File: config.mk
export PLATFORM = ihp-sg13g2
export DESIGN_NAME = pe_feeder_flat
export DESIGN_NICKNAME = d
export VERILOG_FILES = /design/src/rtl/pe_feeder_if.sv /design/src/rtl/pe_feeder.sv /design/src/flat_wrapper.sv
export SDC_FILE = /design/constraint.sdc
export NUM_CORES = 1
export LEC_CHECK = 0
export BUFFER_PORTS_ARGS = -buffer_cell sg13g2_buf_4
export CAP_MARGIN = 20
export CORE_AREA = 25 25 216 219
export CTS_CLUSTER_DIAMETER = 100
export DETAILED_ROUTE_END_ITERATION = 6
export DIE_AREA = 0 0 241 244
export GPL_TIMING_DRIVEN = 0
export PLACE_DENSITY_LB_ADDON = 0.15
export SLEW_MARGIN = 0
export SYNTH_ARGS = -nofsm -noshare
export SYNTH_HDL_FRONTEND = slang
export SYNTH_SLANG_ARGS = --single-unit
File: constraint.sdc
create_clock -name clk -period 3.6 [get_ports clk]
set_input_delay 0.9 -clock clk [delete_from_list [all_inputs] [get_ports clk]]
set_output_delay 0.9 -clock clk [all_outputs]
set_load 0.03 [all_outputs]
File: src/rtl/pe_feeder_if.sv
// Weight-row and activation-vector stream handshakes feeding the PE array feeder.
// master: the producer of weight rows and activation vectors; slave: pe_feeder.
interface pe_feeder_if #(
    parameter int data_width = 18,
    parameter int ROWS       = 4,
    parameter int COLS       = 4
);
    logic                         wgt_valid;
    logic                         wgt_ready;
    logic [data_width*COLS-1:0]   wgt_data;
    logic                         act_valid;
    logic                         act_ready;
    logic [data_width*ROWS-1:0]   act_data;

    modport master (
        output wgt_valid, wgt_data, act_valid, act_data,
        input  wgt_ready, act_ready
    );

    modport slave (
        input  wgt_valid, wgt_data, act_valid, act_data,
        output wgt_ready, act_ready
    );
endinterface

File: src/rtl/pe_feeder.sv
// pe_feeder: loads ROWS weight rows into a systolic PE array (bottom row first),
// then streams num_vec activation vectors into its left edge with a per-row
// skew of 1+r cycles, drains ROWS+COLS-1 cycles of zeros and pulses done.
// Optional feature macro: FEEDER_STALL_CNT_EN enables the input-starvation
// counter on stall_cnt; without it stall_cnt is tied to zero.
module pe_feeder #(
    parameter int data_width = 18,
    parameter int ROWS       = 4,
    parameter int COLS       = 4
) (
    input  logic                       clk,
    input  logic                       rst_n,
    input  logic                       start,
    input  logic [15:0]                num_vec,
    pe_feeder_if.slave                 feed,
    output logic                       w_en,
    output logic [data_width*COLS-1:0] in_weight_above,
    output logic                       w_compute,
    output logic [data_width*ROWS-1:0] active_left,
    output logic                       busy,
    output logic                       done,
    output logic [15:0]                stall_cnt
);

    localparam int WW         = data_width * COLS;
    localparam int AW         = data_width * ROWS;
    localparam int DRAIN_LEN  = ROWS + COLS - 1;
    localparam int DL_STAGES  = ROWS * (ROWS - 1) / 2;
    localparam int DL_W       = DL_STAGES * data_width;
    localparam logic [4:0] ROW_LAST   = 5'(ROWS - 1);
    localparam logic [5:0] DRAIN_LAST = 6'(DRAIN_LEN - 1);

    typedef enum logic [2:0] {
        S_IDLE,
        S_LOAD,
        S_COMPUTE,
        S_DRAIN,
        S_DONE
    } state_t;

    state_t          state_q, state_d;
    logic [4:0]      row_cnt_q, row_cnt_d;
    logic [15:0]     vec_cnt_q, vec_cnt_d;
    logic [5:0]      drain_cnt_q, drain_cnt_d;
    logic [15:0]     num_vec_q, num_vec_d;

    logic            wgt_ready_q, wgt_ready_d;
    logic            act_ready_q, act_ready_d;
    logic            w_en_q, w_en_d;
    logic [WW-1:0]   in_weight_above_q, in_weight_above_d;
    logic            w_compute_q, w_compute_d;
    logic [AW-1:0]   active_left_q, active_left_d;
    logic            busy_q, busy_d;
    logic            done_q, done_d;
    logic [DL_W-1:0] dl_q, dl_d;

    logic            wgt_acc;
    logic            act_acc;
    logic [AW-1:0]   inj;

    // Ready flops track the state register, so a handshake is simply valid && ready.
    assign wgt_acc = wgt_ready_q && feed.wgt_valid;
    assign act_acc = act_ready_q && feed.act_valid;

    // Job sequencing: next state and job counters.
    always_comb begin
        state_d     = state_q;
        row_cnt_d   = row_cnt_q;
        vec_cnt_d   = vec_cnt_q;
        drain_cnt_d = drain_cnt_q;
        num_vec_d   = num_vec_q;
        case (state_q)
            S_IDLE: begin
                if (start) begin
                    state_d     = S_LOAD;
                    num_vec_d   = num_vec;
                    row_cnt_d   = '0;
                    vec_cnt_d   = '0;
                    drain_cnt_d = '0;
                end
            end
            S_LOAD: begin
                if (wgt_acc) begin
                    if (row_cnt_q == ROW_LAST) begin
                        row_cnt_d = '0;
                        state_d   = (num_vec_q == '0) ? S_DONE : S_COMPUTE;
                    end else begin
                        row_cnt_d = row_cnt_q + 5'd1;
                    end
                end
            end
            S_COMPUTE: begin
                if (act_acc) begin
                    if (vec_cnt_q == num_vec_q - 16'd1) begin
                        state_d     = S_DRAIN;
                        drain_cnt_d = '0;
                    end else begin
                        vec_cnt_d = vec_cnt_q + 16'd1;
                    end
                end
            end
            S_DRAIN: begin
                if (drain_cnt_q == DRAIN_LAST) begin
                    state_d = S_DONE;
                end else begin
                    drain_cnt_d = drain_cnt_q + 6'd1;
                end
            end
            S_DONE: begin
                state_d = S_IDLE;
            end
            default: begin
                state_d = S_IDLE;
            end
        endcase
    end

    // Registered status, handshake and weight-path outputs.
    always_comb begin
        wgt_ready_d       = (state_d == S_LOAD);
        act_ready_d       = (state_d == S_COMPUTE);
        busy_d            = (state_d != S_IDLE);
        done_d            = (state_d == S_DONE);
        w_en_d            = wgt_acc;
        in_weight_above_d = wgt_acc ? feed.wgt_data : in_weight_above_q;
        w_compute_d       = (state_q == S_COMPUTE) || (state_q == S_DRAIN);
    end

    // Activation skew: lane r is delayed r extra cycles. The delay taps are packed
    // as a triangle (lane r owns r stages starting at stage r*(r-1)/2) so no flop is dead.
    always_comb begin
        inj           = act_acc ? feed.act_data : '0;
        dl_d          = dl_q;
        active_left_d = '0;
        active_left_d[data_width-1:0] = inj[data_width-1:0];
        for (int unsigned r = 1; r < ROWS; r++) begin
            for (int unsigned k = 0; k < r; k++) begin
                if (k == 0) begin
                    dl_d[(r*(r-1)/2)*data_width +: data_width] = inj[r*data_width +: data_width];
                end else begin
                    dl_d[(r*(r-1)/2 + k)*data_width +: data_width] =
                        dl_q[(r*(r-1)/2 + k - 1)*data_width +: data_width];
                end
            end
            active_left_d[r*data_width +: data_width] =
                dl_q[(r*(r-1)/2 + r - 1)*data_width +: data_width];
        end
    end

    // State, counters, delay line and output registers.
    always_ff @(posedge clk or negedge rst_n) begin
        if (!rst_n) begin
            state_q           <= S_IDLE;
            row_cnt_q         <= '0;
            vec_cnt_q         <= '0;
            drain_cnt_q       <= '0;
            num_vec_q         <= '0;
            wgt_ready_q       <= 1'b0;
            act_ready_q       <= 1'b0;
            w_en_q            <= 1'b0;
            in_weight_above_q <= '0;
            w_compute_q       <= 1'b0;
            active_left_q     <= '0;
            busy_q            <= 1'b0;
            done_q            <= 1'b0;
            dl_q              <= '0;
        end else begin
            state_q           <= state_d;
            row_cnt_q         <= row_cnt_d;
            vec_cnt_q         <= vec_cnt_d;
            drain_cnt_q       <= drain_cnt_d;
            num_vec_q         <= num_vec_d;
            wgt_ready_q       <= wgt_ready_d;
            act_ready_q       <= act_ready_d;
            w_en_q            <= w_en_d;
            in_weight_above_q <= in_weight_above_d;
            w_compute_q       <= w_compute_d;
            active_left_q     <= active_left_d;
            busy_q            <= busy_d;
            done_q            <= done_d;
            dl_q              <= dl_d;
        end
    end

    assign feed.wgt_ready  = wgt_ready_q;
    assign feed.act_ready  = act_ready_q;
    assign w_en            = w_en_q;
    assign in_weight_above = in_weight_above_q;
    assign w_compute       = w_compute_q;
    assign active_left     = active_left_q;
    assign busy            = busy_q;
    assign done            = done_q;

`ifdef FEEDER_STALL_CNT_EN
    logic [15:0] stall_cnt_q, stall_cnt_d;

    // Saturating count of cycles spent waiting on an input stream; cleared by an accepted start.
    always_comb begin
        stall_cnt_d = stall_cnt_q;
        if (state_q == S_IDLE && start) begin
            stall_cnt_d = '0;
        end else if (((wgt_ready_q && !feed.wgt_valid) || (act_ready_q && !feed.act_valid))
                     && stall_cnt_q != '1) begin
            stall_cnt_d = stall_cnt_q + 16'd1;
        end
    end

    // Stall counter register.
    always_ff @(posedge clk or negedge rst_n) begin
        if (!rst_n) begin
            stall_cnt_q <= '0;
        end else begin
            stall_cnt_q <= stall_cnt_d;
        end
    end

    assign stall_cnt = stall_cnt_q;
`else
    assign stall_cnt = '0;
`endif

endmodule
File: src/flat_wrapper.sv
// flat-port wrapper written by rule: the top's interface ports become plain ports
module pe_feeder_flat 
#(
    parameter int data_width = 18,
    parameter int ROWS       = 4,
    parameter int COLS       = 4
)
  (clk, rst_n, start, num_vec, w_en, in_weight_above, w_compute, active_left, busy, done, stall_cnt, feed_wgt_valid, feed_wgt_data, feed_act_valid, feed_act_data, feed_wgt_ready, feed_act_ready);
  pe_feeder_if #(.data_width(data_width), .ROWS(ROWS), .COLS(COLS)) feed_i ();
  input  logic clk;
  input  logic rst_n;
  input  logic start;
  input  logic [15:0] num_vec;
  output logic w_en;
  output logic [data_width*COLS-1:0] in_weight_above;
  output logic w_compute;
  output logic [data_width*ROWS-1:0] active_left;
  output logic busy;
  output logic done;
  output logic [15:0] stall_cnt;
  input wire logic [$bits(feed_i.wgt_valid)-1:0] feed_wgt_valid;
  input wire logic [$bits(feed_i.wgt_data)-1:0] feed_wgt_data;
  input wire logic [$bits(feed_i.act_valid)-1:0] feed_act_valid;
  input wire logic [$bits(feed_i.act_data)-1:0] feed_act_data;
  output wire logic [$bits(feed_i.wgt_ready)-1:0] feed_wgt_ready;
  output wire logic [$bits(feed_i.act_ready)-1:0] feed_act_ready;
  assign feed_i.wgt_valid = feed_wgt_valid;
  assign feed_i.wgt_data = feed_wgt_data;
  assign feed_i.act_valid = feed_act_valid;
  assign feed_i.act_data = feed_act_data;
  assign feed_wgt_ready = feed_i.wgt_ready;
  assign feed_act_ready = feed_i.act_ready;
  pe_feeder #(.data_width(data_width), .ROWS(ROWS), .COLS(COLS)) u_core (.clk(clk), .rst_n(rst_n), .start(start), .num_vec(num_vec), .feed(feed_i), .w_en(w_en), .in_weight_above(in_weight_above), .w_compute(w_compute), .active_left(active_left), .busy(busy), .done(done), .stall_cnt(stall_cnt));
endmodule
File: ihp-sg13g2_excerpts/config.mk
# Some lines of ihp-sg13g2/config.mk
# A value set with ?= is a default, which the design's own settings replace.
export DONT_USE_CELLS += \
sg13g2_lgcp_1 \
sg13g2_sighold \
sg13g2_slgcp_1 \
sg13g2_dfrbp_2
export IO_PLACER_V ?= Metal2
export IO_PLACER_H ?= Metal3
export MIN_ROUTING_LAYER    ?= Metal2
export MAX_ROUTING_LAYER    ?= Metal5
File: ihp-sg13g2_excerpts/tech.lef
# Some lines of ihp-sg13g2/lef/sg13g2_tech.lef
LAYER Metal1
  TYPE ROUTING ;
  DIRECTION HORIZONTAL ;
  PITCH 0.42 ;
  WIDTH 0.16 ;
END Metal1
LAYER Metal2
  TYPE ROUTING ;
  DIRECTION VERTICAL ;
  PITCH 0.48 ;
  WIDTH 0.20 ;
END Metal2
LAYER Metal3
  TYPE ROUTING ;
  DIRECTION HORIZONTAL ;
  PITCH 0.42 ;
  WIDTH 0.20 ;
END Metal3
LAYER Metal4
  TYPE ROUTING ;
  DIRECTION VERTICAL ;
  PITCH 0.48 ;
  WIDTH 0.20 ;
END Metal4
LAYER Metal5
  TYPE ROUTING ;
  DIRECTION HORIZONTAL ;
  PITCH 0.42 ;
  WIDTH 0.20 ;
END Metal5
# Some lines of ihp-sg13g2/lef/sg13g2_stdcell.lef
SITE CoreSite
  CLASS CORE ;
  SIZE 0.48 BY 3.78 ;
END CoreSite
File: ihp-sg13g2_excerpts/setRC.tcl
# Some lines of ihp-sg13g2/setRC.tcl
# Resistance in kohm and capacitance in pF, per um of wire. Final timing uses extracted values instead.
set_layer_rc -layer Metal2 -resistance 2.53519E-03 -capacitance 1.69121E-04
set_layer_rc -layer Metal3 -resistance 1.54329E-03 -capacitance 1.82832E-04
set_layer_rc -layer Metal4 -resistance 6.31424E-04 -capacitance 1.66454E-04
set_layer_rc -layer Metal5 -resistance 6.84051E-04 -capacitance 8.57431E-05
set_wire_rc -signal -resistance 2.07259E-03 -capacitance 1.73072E-04
set_wire_rc -clock -resistance 2.48603E-03 -capacitance 1.44812E-04
File: ihp-sg13g2_excerpts/cells.lib
/* An excerpt, not the whole library; the values are those that the flow read. Cells: for some kinds
   of gate, the type with the most total area after synthesis. Some cells of the worst setup path
   after synthesis are included. Some of that path's arcs have their delay table, in full. Where
   several tables fit an arc's edges, the slowest sets its delay; tables that set no delay on this
   path are left out. The other tables are samples, cut to their first index points. Everything else
   is left out. */
/* ihp-sg13g2/lib/sg13g2_stdcell_typ_1p20V_25C.lib */
library (sg13g2_stdcell_typ_1p20V_25C) {
  delay_model : table_lookup;
  capacitive_load_unit (1,pf);
  leakage_power_unit : "1pW";
  time_unit : "1ns";
  voltage_unit : "1V";
  input_threshold_pct_fall : 50;
  input_threshold_pct_rise : 50;
  nom_temperature : 25;
  nom_voltage : 1.2;
  output_threshold_pct_fall : 50;
  output_threshold_pct_rise : 50;
  slew_lower_threshold_pct_fall : 20;
  slew_lower_threshold_pct_rise : 20;
  slew_upper_threshold_pct_fall : 80;
  slew_upper_threshold_pct_rise : 80;
  operating_conditions (sg13g2_stdcell_typ_1p20V_25C) {
    process : 1;
    temperature : 25;
    voltage : 1.2;
  }
  lu_table_template (TIMING_DELAY_7x7ds1) {
    variable_1 : input_net_transition;
    variable_2 : total_output_net_capacitance;
  }
  power_lut_template (passive_POWER_7x1ds1) {
    variable_1 : input_transition_time;
  }
  cell (sg13g2_and2_1) {
    area : 9.072;
    cell_leakage_power : 137.61;
    pin (X) {
      direction : "output";
      function : "(A*B)";
      max_capacitance : 0.3;
    }
    pin (A) {
      direction : "input";
      capacitance : 0.00254256;
    }
    pin (B) {
      direction : "input";
      capacitance : 0.00253612;
    }
  }
  cell (sg13g2_buf_1) {
    area : 7.2576;
    pin (X) {
      direction : "output";
      function : "A";
      max_capacitance : 0.3;
      timing () {
        related_pin : "A";
        timing_sense : positive_unate;
        timing_type : combinational;
        cell_fall (TIMING_DELAY_7x7ds1) {
          index_1 ("0.0186, 0.0966, 0.174, 0.3294, 0.6408, 1.263, 2.5074");
          index_2 ("0.001, 0.0234, 0.039, 0.0648, 0.108, 0.18, 0.3");
          values ( \
            "0.0526983, 0.107891, 0.142774, 0.200168, 0.296146, 0.455843, 0.722237", \
            "0.0854813, 0.142136, 0.177085, 0.234525, 0.330515, 0.491617, 0.756459", \
            "0.105421, 0.163464, 0.198522, 0.256115, 0.352066, 0.511884, 0.778005", \
            "0.132725, 0.194589, 0.229552, 0.287209, 0.383192, 0.54323, 0.809102", \
            "0.16867, 0.237272, 0.27227, 0.32979, 0.425438, 0.585066, 0.851331", \
            "0.212305, 0.292907, 0.329177, 0.387075, 0.482603, 0.641712, 0.908017", \
            "0.262584, 0.362418, 0.402889, 0.463657, 0.559591, 0.719389, 0.985341" \
          );
        }
      }
    }
    pin (A) {
      direction : "input";
      capacitance : 0.00226339;
    }
  }
  cell (sg13g2_dfrbpq_1) {
    area : 48.9888;
    cell_leakage_power : 510.516;
    pin (Q) {
      direction : "output";
      function : "IQ";
      max_capacitance : 0.3;
    }
    pin (CLK) {
      direction : "input";
      capacitance : 0.00276968;
      internal_power () {
        rise_power (passive_POWER_7x1ds1) {
          index_1 ("0.0186, 0.0966");
          values ( \
            "0.0110468, 0.0106605" \
          );
        }
      }
    }
    pin (D) {
      direction : "input";
      capacitance : 0.00141962;
    }
    pin (RESET_B) {
      direction : "input";
      capacitance : 0.00508666;
    }
    ff (IQ,IQN) {
      clear : "RESET_B'";
      clocked_on : "CLK";
      next_state : "D";
    }
  }
  cell (sg13g2_mux2_1) {
    area : 18.144;
    cell_leakage_power : 246.339;
    pin (X) {
      direction : "output";
      function : "(!S*A0)+(S*A1)";
      max_capacitance : 0.3;
      timing () {
        related_pin : "S";
        timing_sense : negative_unate;
        timing_type : combinational;
        when : "(A0 * !A1)";
        cell_rise (TIMING_DELAY_7x7ds1) {
          index_1 ("0.0186, 0.0966, 0.174, 0.3294, 0.6408, 1.263, 2.5074");
          index_2 ("0.001, 0.0234, 0.039, 0.0648, 0.108, 0.18, 0.3");
          values ( \
            "0.115562, 0.184804, 0.228487, 0.300162, 0.420002, 0.619189, 0.950864", \
            "0.148863, 0.218209, 0.261906, 0.333675, 0.453421, 0.652689, 0.984593", \
            "0.169573, 0.238893, 0.282511, 0.354227, 0.473924, 0.673092, 1.00505", \
            "0.198968, 0.268352, 0.312032, 0.383808, 0.503451, 0.702602, 1.03451", \
            "0.239616, 0.309238, 0.352924, 0.424786, 0.544443, 0.743686, 1.07545", \
            "0.291374, 0.361519, 0.405289, 0.477068, 0.596893, 0.796155, 1.12786", \
            "0.354329, 0.426147, 0.46997, 0.541779, 0.661602, 0.861093, 1.19323" \
          );
        }
      }
    }
    pin (A0) {
      direction : "input";
      capacitance : 0.00278055;
    }
    pin (A1) {
      direction : "input";
      capacitance : 0.00288461;
    }
    pin (S) {
      direction : "input";
      capacitance : 0.00505031;
    }
  }
  cell (sg13g2_nand2_1) {
    area : 7.2576;
    pin (Y) {
      direction : "output";
      function : "!(A*B)";
      max_capacitance : 0.3;
      timing () {
        related_pin : "A";
        timing_sense : negative_unate;
        timing_type : combinational;
        cell_fall (TIMING_DELAY_7x7ds1) {
          index_1 ("0.0186, 0.0966, 0.174, 0.3294, 0.6408, 1.263, 2.5074");
          index_2 ("0.001, 0.0234, 0.039, 0.0648, 0.108, 0.18, 0.3");
          values ( \
            "0.0301493, 0.124142, 0.187883, 0.29313, 0.469409, 0.762919, 1.25192", \
            "0.0529312, 0.165599, 0.230177, 0.335584, 0.511926, 0.805905, 1.2946", \
            "0.0657727, 0.201198, 0.27019, 0.377409, 0.55381, 0.84744, 1.33675", \
            "0.083334, 0.257155, 0.338092, 0.455491, 0.636576, 0.930417, 1.41947", \
            "0.108238, 0.339725, 0.442995, 0.58445, 0.789091, 1.09727, 1.58804", \
            "0.142924, 0.458353, 0.594399, 0.778627, 1.03151, 1.38982, 1.91688", \
            "0.191579, 0.617376, 0.80621, 1.05328, 1.38733, 1.84044, 2.47157" \
          );
        }
      }
    }
    pin (A) {
      direction : "input";
      capacitance : 0.00288593;
    }
    pin (B) {
      direction : "input";
      capacitance : 0.00297812;
    }
  }
}
Word-level counts from Yosys, hierarchy flattened
Cells that the tools add are included.
{"block": "word_totals", "regBits": 304, "latch_bits": 0, "mem_bits_rw": 0, "rom_bits": 0, "wordCells": 68, "mem_count": 0}
{"block": "op_classes", "addsub": 4, "mul": 0, "div_mod_pow": 0, "n_lt_le_gt_ge": 0, "n_eq_ne": 15, "shifts": 0, "mux": 22, "n_bitwise": 0, "n_reduce_logical": 13}
{"operator": "72-bit 2-to-1 mux", "n": 1}
{"operator": "16-bit 2-to-1 mux", "n": 3}
{"operator": "16-bit one-hot mux with 2 select lines", "n": 1}
{"operator": "6-bit 2-to-1 mux", "n": 4}
{"operator": "3-bit 2-to-1 mux", "n": 7}
{"operator": "6-bit one-hot mux with 3 select lines", "n": 1}
{"operator": "16-bit by 1-bit adder with 16-bit output, second input constant", "n": 1}
{"operator": "16-bit equality test", "n": 1}
{"operator": "16-bit zero test", "n": 1}
{"operator": "16-bit by 1-bit subtractor with 16-bit output, second input constant", "n": 1}
{"operator": "5-bit 2-to-1 mux", "n": 3}
{"operator": "3-bit one-hot mux with 4 select lines", "n": 1}
{"operator": "5-bit one-hot mux with 2 select lines", "n": 1}
{"operator": "3-bit by 2-bit equality test with 1-bit output, second input constant", "n": 3}
{"operator": "6-bit by 1-bit adder with 6-bit output, second input constant", "n": 1}
{"operator": "3-bit by 1-bit equality test with 1-bit output, second input constant", "n": 2}
{"operator": "6-bit by 3-bit equality test with 1-bit output, second input constant", "n": 1}
{"operator": "2-bit by 1-bit inequality test with 1-bit output, second input constant", "n": 3}
{"operator": "2-bit inequality test, second input constant", "n": 3}
{"operator": "3-bit nonzero test", "n": 2}
{"operator": "5-bit by 1-bit adder with 5-bit output, second input constant", "n": 1}
{"operator": "5-bit by 2-bit equality test with 1-bit output, second input constant", "n": 1}
{"operator": "5-bit AND reduction", "n": 1}
{"operator": "4-bit AND reduction", "n": 1}
{"operator": "other kinds (7)", "n": 9}

Logic depth before layout (Yosys ltp)
{"block": "depth", "depth_word": 6, "depth_mapped": 11}

Worst setup path after synthesis
Ideal clock, no wire load.
{"block": "synth_path", "path_kind": "in2reg", "start": "in start", "end": "reg u_core.num_vec_q[12]", "setup_ps": 118, "arrival_ps": 1720, "required_time_ps": 3482, "setup_slack_ps": 1762, "cell_stages": 5, "path_buffers": 2, "cell_sequence": "nor2b_1 nand2_1 buf_1 buf_1 mux2_1"}
{"block": "synth_via", "elab_chain_cells": 1}
{"element": "from (decl)", "line_no": "flat_wrapper.sv:12", "source": "input logic start;"}
{"element": "2-bit AND reduction (no line)"}
{"element": "to (signal assigned)", "line_no": "pe_feeder.sv:172", "source": "num_vec_q <= num_vec_d;"}
{"element": "to (decl)", "line_no": "pe_feeder.sv:45", "source": "logic [15:0] num_vec_q, num_vec_d;"}
No other way between the ends.
A chain may end at the register's enable or synchronous reset.

Worst setup path after layout
{"block": "layout_path", "start": "reg u_core.num_vec_q[3]", "end": "reg u_core.vec_cnt_q[2]"}
{"block": "layout_via", "elab_chain_cells": 4}
{"element": "16-bit by 1-bit subtractor with 16-bit output", "line_no": "pe_feeder.sv:94", "source": "if (vec_cnt_q == num_vec_q - 16'd1) begin"}
{"element": "16-bit equality test", "line_no": "pe_feeder.sv:94"}
{"element": "2-bit inequality test (no line)"}
{"element": "4-bit AND reduction (no line)"}
{"element": "to (signal assigned)", "line_no": "pe_feeder.sv:170", "source": "vec_cnt_q <= vec_cnt_d;"}
{"element": "to (decl)", "line_no": "pe_feeder.sv:43", "source": "logic [15:0] vec_cnt_q, vec_cnt_d;"}
No other way between the ends.

Cells and area after synthesis, for the excerpt's cell types
{"cell_type": "dfrbpq_1", "n": 303, "area_um2": 14843.6}
{"cell_type": "mux2_1", "n": 94, "area_um2": 1705.5}
{"cell_type": "and2_1", "n": 84, "area_um2": 762.0}
{"cell_type": "buf_1", "n": 46, "area_um2": 333.8}
{"cell_type": "nand2_1", "n": 24, "area_um2": 174.2}
{"cell_type": "other types (31)", "n": 227, "area_um2": 2382.1}
{"cell_type": "all cells", "n": 778, "area_um2": 20201.3}

Cell delays on the worst setup path before layout
Ideal clock, no wire load.
{"block": "synth_path_start", "path_kind": "in2reg", "port_arrival_ns": 0.9000}
{"cell_type": "nor2b_1", "pins": "B_N -> Y", "edge_in_out": "rise -> rise", "in_slew_ns": 0.0000, "output_load_pF": 0.0183, "cell_delay_ns": 0.1653, "t_out_ns": 1.0653}
{"cell_type": "nand2_1", "pins": "A -> Y", "edge_in_out": "rise -> fall", "in_slew_ns": 0.1707, "output_load_pF": 0.0076, "cell_delay_ns": 0.1047, "t_out_ns": 1.1700}
{"cell_type": "buf_1", "pins": "A -> X", "edge_in_out": "fall -> fall", "in_slew_ns": 0.0803, "output_load_pF": 0.0423, "cell_delay_ns": 0.1774, "t_out_ns": 1.3474}
{"cell_type": "buf_1", "pins": "A -> X", "edge_in_out": "fall -> fall", "in_slew_ns": 0.1366, "output_load_pF": 0.0476, "cell_delay_ns": 0.2073, "t_out_ns": 1.5547}
{"cell_type": "mux2_1", "pins": "S -> X", "edge_in_out": "fall -> rise", "in_slew_ns": 0.1528, "output_load_pF": 0.0014, "cell_delay_ns": 0.1652, "t_out_ns": 1.7198}
{"block": "synth_capture", "arrival_ns": 1.7198, "required_time_ns": 3.4816, "setup_slack_ns": 1.7618}

==> summary.txt <==
Power and ir drop
  • Power Total: approximately 10 mW
  • Pwr Density: ~380 nW/um^2
  • LEAKAGE: 802 nW
  • Maximum vdd drop: 0.00452 V

Placed design
  • Gpl congestion: 0.630
  • Quantity of I/O buffers inserted on ports: 314
  • Placed Instance Area: 25400 sq um
  • HPWL after detailed placement: 33400 microns

Timing
  • Final worst clock skew: 9.68 ps
  • Slew Limit Fails: 0
  • Fmax: 476 MHz
  • Crit share post-route: 58.4%
  • Min Tclk post-route: approximately 2100 ps
  • Setup violators final: 0
  • Max-fanout violation count: 0
  • Final hold vios: 0
  • Max-Slew Margin vs Limit: a little under nine tenths
  • Setup TNS: 0 ps
  • RSZ-0062 raised after global routing: false
  • Worst-Margin Slew: between 300 and 400 ps
  • Min Hold Slack: 185 ps

Clock network
  • Clock latency on the worst-skew pair: 300 ps
  • Clk slew on worst S/H paths: 30 ps
  • Clock Tree Buf Depth: 3
  • Clock Sink Count: 303
  • Hold bufs inserted after CTS: 0
  • TritonCTS buffer count: 47
  • Root Buffer: buf_8
  • Post-cts sizing count: 0
  • H-tree Lvls: 3
  • CTS tree: built
  • Post-CTS Setup Inserts: 0

Route
  • WL Metal2: 23800 microns
  • Via count: roughly 7000
  • Remaining DRCs: 0
  • Final wirelength: 42700 microns
  • Antenna-violating nets left: 0
  • Metal4 wire length: 874 microns
  • Via-to-Cell Ratio: 5.75
  • Routed WL per cell: around 35 microns
  • Drt pass-1 iters: 4
  • Initial DRC Count: 453
  • Metal3 Wirelength: 18000 microns

Critical path
  • Worst Setup SP: u_core.num_vec_q[3]$_DFFE_PN0P_
  • CP arrival: 2290 ps
  • Critical path type: flip-flop to flip-flop
  • Reg-to-Reg Start: u_core.num_vec_q[3]$_DFFE_PN0P_
  • Worst Path Max Fanout: 8
  • R2r setup slk: 1500 ps
  • Worst setup SP type: flip-flop
  • Req. time, crit path: between 3000 and 4000 ps
  • Reg2Reg Depth: 12
  • Crit. End Element: flip-flop
  • Reg-to-reg endpoint: u_core.vec_cnt_q[2]$_DFFE_PN0P_

Outcome
  • Status: complete, no violations

Floorplanning
  • Die height: 244 microns
  • Tap cells: 0
  • Overall die area: 58800 sq um
  • Effective utilization at floorplan: 56.1%
  • Io pins: between 300 and 400
  • Die width: 241 microns
  • Core Area: 36000 sq um
  • Row Count: 50

Yosys
  • Unique cell type count in the Yosys netlist: 36
  • Most used DFF post-synth: dfrbpq_1
  • Synth Register Bits: 303
  • Yosys warns: 1
  • Cell Area, Synth: 20200 sq um
  • Syn Inst Count: between 700 and 800
  • Syn Area/Cell: 26.0 sq um
  • Sequential area share after synthesis: 73.5%

Final layout
  • Ant. Diodes: 0
  • Layout Nets: roughly 1400
  • Area delta synth->final: 36.0%
  • Share of cells above drive strength 1: 31.1%
  • Final instance area: 27500 sq um
  • Fillers: 1322

Global route
  • Total gr overflow: 0
  • Overall Global Routing Usage: under 10%
  • Initial antenna violation count: 0
  • Global-route wire length before repair: 62200 microns
  • Pin count of the biggest net entering global routing: 9
  • Vias in the first global route: 7535

Worst hold path
  • WHS Endpoint: u_core.dl_q[106]$_DFF_PN0_
  • Worst hold path startpoint: u_core.dl_q[88]$_DFF_PN0_
  • Hold Path Cell Cnt: 0
  • Worst hold-check path type: flip-flop to flip-flop

Run
  • Maxcap violations: 0
[kinds of logic (layout without fill, tap and decap cells)]
| kind of cell | count (synthesis) | after routing | synth area share, % |
|---|---|---|---|
| flip-flops | 303 | 303 | 73.5 |
| AND/OR/NAND/NOR | 233 | 233 | 10.7 |
| multiplexers | 94 | 94 | 8.44 |
| buffers and inverters | 73 | 515 | 3.38 |
| AO/OA/AOI/OAI | 61 | 61 | 3.04 |
| XOR/XNOR | 13 | 13 | 0.934 |
| other | 1 | 16 | 0.0359 |
[worst max-delay path by stage]
stage | cells past startpoint | to
4_1_cts | 12 | u_core.vec_cnt_q[2]$_DFFE_PN0P_
2_1_floorplan | 5 | u_core.num_vec_q[12]$_DFFE_PN0P_
3_3_place_gp | 1 | u_core.in_weight_above[30]$_DFFE_PN0P_
3_5_place_dp | 9 | u_core.vec_cnt_q[9]$_DFFE_PN0P_
6_report | 12 | u_core.vec_cnt_q[2]$_DFFE_PN0P_
5_1_grt | 12 | u_core.vec_cnt_q[10]$_DFFE_PN0P_
[per-stage QoR]
stage	setup slack (ps)	cells	util [%]
finish	1500	1235	76.3
global route	1360	1235	76.3
floorplan	1760	793	-
CTS	1470	1235	76.3
detailed placement	1190	1185	70.6
global placement	567	1107	69.0
[state kept, by name, indices dropped and copies added (netlist names)]
signal,cells
u_core.feed.act_ready,1
u_core.w_en,1
u_core.in_weight_above,72
u_core.w_compute,1
u_core.feed.wgt_ready,1
u_core.busy,1
u_core.num_vec_q,16
u_core.active_left,72
u_core.drain_cnt_q,6
u_core.state_q,2
u_core.vec_cnt_q,16
u_core.dl_q,108
u_core.done,1
u_core.row_cnt_q,5
[Yosys cell counts (all sizes together), types with 8 or more instances]
master | count | area share (%)
and2 | 85 | 3.8
o21ai | 32 | 1.4
nor2b | 8 | 0.36
inv | 14 | 0.38
nand2b | 13 | 0.58
nand2 | 25 | 0.92
buf | 59 | 3.0
mux2 | 94 | 8.4
nor3 | 15 | 0.71
nand3 | 30 | 1.3
xnor2 | 10 | 0.72
nor4 | 16 | 1.0
dfrbpq | 303 | 73
nor2 | 20 | 0.72
a21oi | 14 | 0.66
[placed cells by master, fill, tap and decap left out, types with 5 or more instances in the layout]
cell,count
a221oi_1,6
nand2_1,24
a21oi_1,13
nand3_1,30
nor3_1,14
nand4_1,6
nor2b_1,8
buf_8,16
tielo,16
mux2_1,94
xnor2_1,10
nor2_1,20
nor4_1,13
nand2b_1,13
buf_1,124
and2_1,84
dfrbpq_1,303
a22oi_1,5
or2_1,5
inv_1,15
buf_4,317
o21ai_1,32
nand3b_1,6
buf_16,41
[power by group]
group	internal, mW	switching [mW]
logic	1.02	1.06
clock network	1.79	0.926
registers	5.39	0.243
total	8.21	2.23
[critical path: stages (launching register included)]
cell	delay (ps)
dfrbpq_1	220
nor4_2	270
nand3_1	170
mux2_1	170
nor4_2	80
and4_2	240
nand2_2	70
buf_8	80
buf_1	180
buf_16	130
buf_1	150
a221oi_1	170
inv_1	50
[layer usage]
layer	up-vias	GRT usage [%]	share of wire, %
Metal4	0	0.367	2.0
Metal5	-	0	0
Metal2	3242	24.6	56
Metal3	95	14.4	42
Metal1	3769	-	-
[cell type report]
cell class	count	area, sq um	area share, %
repair buffers	392	5120	18.7
multi-input cells	401	4670	17.0
clock buffers	49	2030	7.38
inverters	14	76.2	0.277
tie cells	16	116	0.423
flip-flops and latches	303	14800	54.0
clock inverters	1	5.44	0.0198
plain buffers	59	606	2.21
(Power assumes the default switching activity.)
